### src/rtl/instr_fetch_unit.sv
// Instruction fetch front end: owns the PC, fetches one word at a time from instruction
// memory, holds it for decode and applies the Jump/Branch decision on accept.
module instr_fetch_unit #(
    parameter logic [31:0] RESET_PC = 32'h0000_0000
) (
    input  logic        clk,
    input  logic        rst,
    output logic        imem_req,
    output logic [31:0] imem_addr,
    input  logic        imem_ready,
    input  logic        imem_rvalid,
    input  logic [31:0] imem_rdata,
    output logic        inst_valid,
    input  logic        inst_ready,
    output logic [31:0] inst,
    output logic [31:0] inst_pc,
    output logic [5:0]  opcode,
    input  logic        Jump,
    input  logic        Branch,
    input  logic        zero
);

    typedef enum logic [1:0] {
        S_IDLE = 2'd0,
        S_REQ  = 2'd1,
        S_WAIT = 2'd2,
        S_HOLD = 2'd3
    } state_t;

    state_t      state_q;
    logic [31:0] pc_q;
    logic [31:0] pc_d;
    logic        req_q;
    logic        valid_q;
    logic [31:0] inst_q;
    logic [31:0] inst_pc_q;
    logic [5:0]  opcode_q;

    // The jump target keeps the upper nibble of the sequential PC; branch offsets are
    // signed word counts relative to the sequential PC. All sums wrap modulo 2^32.
    function automatic logic [31:0] next_pc(
        input logic [31:0] cur_pc,
        input logic [25:0] target,
        input logic        jump,
        input logic        branch,
        input logic        eq
    );
        logic [31:0]        pc4;
        logic signed [31:0] br_off;
        pc4    = cur_pc + 32'd4;
        br_off = {{14{target[15]}}, target[15:0], 2'b00};
        if (jump) begin
            next_pc = {pc4[31:28], target, 2'b00};
        end else if (branch && eq) begin
            next_pc = pc4 + br_off;
        end else begin
            next_pc = pc4;
        end
    endfunction

    assign pc_d = next_pc(inst_pc_q, inst_q[25:0], Jump, Branch, zero);

    always_ff @(posedge clk or posedge rst) begin
        if (rst) begin
            state_q   <= S_IDLE;
            pc_q      <= {RESET_PC[31:2], 2'b00};
            req_q     <= 1'b0;
            valid_q   <= 1'b0;
            inst_q    <= '0;
            inst_pc_q <= '0;
            opcode_q  <= '0;
        end else begin
            case (state_q)
                S_IDLE: begin
                    state_q <= S_REQ;
                    req_q   <= 1'b1;
                end
                S_REQ: begin
                    if (imem_ready) begin
                        state_q <= S_WAIT;
                        req_q   <= 1'b0;
                    end
                end
                // Read data is only trusted here; rvalid in any other state is dropped.
                S_WAIT: begin
                    if (imem_rvalid) begin
                        inst_q    <= imem_rdata;
                        inst_pc_q <= pc_q;
                        opcode_q  <= imem_rdata[31:26];
                        valid_q   <= 1'b1;
                        state_q   <= S_HOLD;
                    end
                end
                S_HOLD: begin
                    if (inst_ready) begin
                        valid_q  <= 1'b0;
                        opcode_q <= '0;
                        pc_q     <= pc_d;
                        req_q    <= 1'b1;
                        state_q  <= S_REQ;
                    end
                end
                default: begin
                    state_q <= S_IDLE;
                    req_q   <= 1'b0;
                    valid_q <= 1'b0;
                end
            endcase
        end
    end

    // The PC register doubles as the fetch address: it only changes on decode accept.
    assign imem_req   = req_q;
    assign imem_addr  = pc_q;
    assign inst_valid = valid_q;
    assign inst       = inst_q;
    assign inst_pc    = inst_pc_q;
    assign opcode     = opcode_q;

endmodule

### config.mk
export PLATFORM = asap7
export DESIGN_NAME = instr_fetch_unit
export DESIGN_NICKNAME = d
export VERILOG_FILES = /design/src/rtl/instr_fetch_unit.sv
export SDC_FILE = /design/constraint.sdc
export NUM_CORES = 1
export LEC_CHECK = 0
export BUFFER_PORTS_ARGS = -buffer_cell BUFx4_ASAP7_75t_R
export CORE_UTILIZATION = 50
export CORNER = TC
export DETAILED_ROUTE_END_ITERATION = 12
export GPL_ROUTABILITY_DRIVEN = 0
export GPL_TIMING_DRIVEN = 0
export PLACE_DENSITY = 0.82
export SETUP_SLACK_MARGIN = 30.0
export SLEW_MARGIN = 20
export SYNTH_ARGS = -nofsm -noshare
export SYNTH_HDL_FRONTEND = slang
export SYNTH_SLANG_ARGS = --single-unit
export TNS_END_PERCENT = 1
### constraint.sdc
# times in ps, capacitances in fF
create_clock -name clk -period 450 [get_ports clk]
set_input_delay 45 -clock clk [delete_from_list [all_inputs] [get_ports clk]]
set_output_delay 45 -clock clk [all_outputs]
set_load 5 [all_outputs]
==> run_results.csv <==
group,metric,value,unit
logic_synthesis,synth_comb_area_leader,"compound AO/OA/AOI/OAI gates",
route,firstDrtPassIters,6,
clock_network,clock-root-buffer,"BUFx4",
hold_path,hold_path.class,"input pin to flop",
sta,clock_skew,6.85,ps
sta,finalSetupViolCount,23,
floorplanning,initial_utilization,51.1,%
route,vias,10700,
setup_path,cp_slowest_cell,"DFFASRHQNx1",
logic_synthesis,synth-seq-area-share,31.7,%
sta,report.final.slew_viol_count,0,
logic_synthesis,synthSimpleGateAreaFrac,24.9,%
route,vias_per_cell,7.57,
logic_synthesis,netlist_instances,1007,
floorplanning,design.core.area,249,sq um
power_and_ir_drop,swShare,46.5,%
sta,finalCritPeriodShare,121,%
logic_synthesis,async_reset_ff_share,100,%
setup_path,cp.required,506,ps
logic_synthesis,synth-compound-area-share,27.0,%
logic_synthesis,ys_warn_count,1,
logic_synthesis,yosysUniqueCellTypes,45,
power_and_ir_drop,p_leak,120,nW
logic_synthesis,synth_fa_ha_area_share,1.15,%
clock_network,cts_tree,"built",
logic_synthesis,syn_avg_cell_area,0.126,sq um
place,hpwl,2530,um
power_and_ir_drop,power,2.97,mW
setup_path,arrival,601,ps
power_and_ir_drop,ir_drop,5.59,mV
sta,rsz0062_at_grt,"true",
final_layout,layout.nets,1333,
final_layout,drive_above_1_share,44.5,%
sta,relSlewSlack,71.2,%
logic_synthesis,synth-seq-cells,106,
floorplanning,io_pins,144,
global_routing,grtUsageTotal,12.3,%
sta,min_period,544,ps
power_and_ir_drop,p_int,1.59,mW
power_and_ir_drop,clkPwrFrac,5.7,%
sta,final_hold_viol_count,0,
final_layout,multi_input_area,76.6,sq um
place,portBuffers,142,
route,drt_iter0_markers,255,
route,totalWireLength,3300,um
final_layout,most-common-layout-cells,"BUFx4, INVx1, OA21x2",
global_routing,grt_pass1_vias,9565,
clock_network,cts_made_buffers,9,
setup_path,critPathMaxFanout,9,
setup_path,crit_buf_inv,2,
clock_network,ctsHtreeMaxLevel,3,
setup_path,crit_family,"simple AND/OR/NAND/NOR gates",
floorplanning,die_w,17.9,um
hold_path,hold_path_depth,3,
setup_path,start_kind,"flop",
place,dp_slack,-94.1,ps
run,maxCapViolCount,0,
global_routing,grt_pass1_wl,5070,um
sta,whs,9.15,ps
power_and_ir_drop,power_density,19100,nW/um^2
route,post_drt_wl_per_cell,2.34,um
logic_synthesis,synth-main-ff-cell,"DFFASRHQNx1",
outcome,violations,"negative setup slack",
sta,tightest_slew,92.0,ps
clock_network,cts_sinks,106,
clock_network,clk_pin_slew,39,ps
clock_network,clock_latency,73,ps
final_layout,final_common_cell,"BUFx4",
setup_path,max_stage_delay,61,ps
sta,layout_setup_ws,-94.4,ps
setup_path,reg2regPathDepth,13,
route,drc,0,
setup_path,crit_chain,"BUFx2 > OR5x1 > BUFx3 > OR3x2 > OR3x2 > OR4x2 > AND2x4 > OR5x1 > AO32x1 > AO21x1 > XNOR2x1 > NOR3x1 > OA31x2",
global_routing,grt_max_degree,43,
route,ant_nets,0,
logic_synthesis,synth_xor_xnor_area_share,6.87,%
global_routing,overflow,0,
final_layout,insertedDiodeCount,0,
power_and_ir_drop,p_seq_share,20.6,%
setup_path,path_class,"flop to flop",
clock_network,cts_max_path_buffers,2,
setup_path,cp.depth,13,
setup_path,end_kind,"flop",
outcome,status,"finished, violations left",
power_and_ir_drop,p_sw,1.38,mW
floorplanning,die_h,17.9,um
logic_synthesis,syn-cell-area,127,sq um
sta,timing.fmax,1840,MHz
floorplanning,rows,58,
power_and_ir_drop,comb_power_share,73.7,%
final_layout,final-seq-area,40.2,sq um
final_layout,area_growth,22.6,%
final_layout,n_fill_cell,1314,
floorplanning,die-area,322,sq um
==> worst register-to-register path, delay by kind of cell, from the launching register on <==
family	cells	stage delay, ps
AOI/OAI and AO/OA	3	93
xor gates and xnor gates	1	28
buffers and inverters	2	59
DFF	1	61
and+or+nand+nor	7	287
==> cell type report <==
| cell class | count | share of cell area, % |
|---|---|---|
| well taps | 116 | 2.17 |
| flip-flops and latches | 106 | 25.8 |
| plain buffers | 62 | 3.23 |
| repair buffers | 168 | 11.2 |
| tie cells | 106 | 2.98 |
| multi-input cells | 705 | 49.2 |
| clock inverters | 7 | 1.06 |
| clock buffers | 9 | 0.590 |
| inverters | 133 | 3.78 |
==> state kept, by name, summed over array words and instances (netlist names) <==
name,count
imem_addr,32
inst,32
inst_pc,32
opcode,6
state_q,2
imem_req,1
inst_valid,1
==> per-layer routing <==
metal  vias up  track usage, %  routed length (um)
M7           -               0                   0
M6           0               0                   0
M5           0            2.17                  88
M4         112            3.63                 465
M3         952            24.6                1600
M2        5725            29.6                1150
M1        3904               -                   -
==> cell families (layout without fill, tap and decap cells) <==
kind of cell / count (synthesis) / after routing
and+or+nand+nor: 343 / 343
AOI/OAI and AO/OA: 298 / 298
buffers and inverters: 195 / 379
DFF: 106 / 106
xor gates and xnor gates: 54 / 54
adders and majority gates: 10 / 10
other: 1 / 106
==> timing repair <==
item	in CTS	in global routing
setup endpoints to repair	24	24
hold endpoints to repair	35	5
hold buffers	8	1
gates cloned	0	0
gates resized for setup	14	5
pin swaps	46	16
setup buffers	12	3
==> through the flow <==
step | TNS, ps | util [%] | instance area [sq um] | cells
5_1_grt | -1678 | 62.6 | 156 | 1412
4_1_cts | -1373 | 62.4 | 155 | 1408
3_3_place_gp | -1441 | 60.1 | 149 | 1370
6_report | -1417 | 62.6 | 156 | 1412
3_5_place_dp | -1515 | 60.4 | 150 | 1372
2_1_floorplan | -746 | - | 132 | 1112
==> worst paths after layout <==
path                                                from                        end  slack (ps)
worst max-delay path              inst_pc[5]$_DFFE_PP0P_  imem_addr[31]$_DFFE_PP0P_         -94
worst min-delay path                      imem_rdata[23]       inst[23]$_DFFE_PP0P_           9
worst max register to register    inst_pc[5]$_DFFE_PP0P_  imem_addr[31]$_DFFE_PP0P_         -94
worst min register to register  imem_addr[1]$_DFFE_PP0P_   imem_addr[1]$_DFFE_PP0P_          61
max in group asynchronous                            rst  imem_addr[26]$_DFFE_PP0P_         339
min in group asynchronous                            rst   imem_addr[8]$_DFFE_PP0P_          19
==> Yosys cell counts, drive strengths merged (14+ instances only) <==
cell type  number  share of area, %
AND2           42               2.9
NOR2           21               1.4
OA21          110               8.8
OAI21          22               2.0
AND3           38               2.6
AO21           64               4.4
AOI21          17               1.6
OR4            28               2.3
OR2            59               4.1
INV           133               4.6
AND4           14               1.1
NAND2          67               4.6
XNOR2          48               6.1
DFFASRHQN     106                32
BUF            62               3.8
OA211          23               2.1
OR3            58               4.0
==> power by group through the flow <==
stage	Clock, mW	Combinational [mW]	Sequential [mW]
CTS	0.170	2.16	0.611
detailed placement	0	2.12	0.621
global placement	0	2.10	0.620
finish	0.169	2.19	0.613
floorplan	0	1.71	0.599
global route	0.179	2.26	0.621
(Power assumes the default switching activity.)
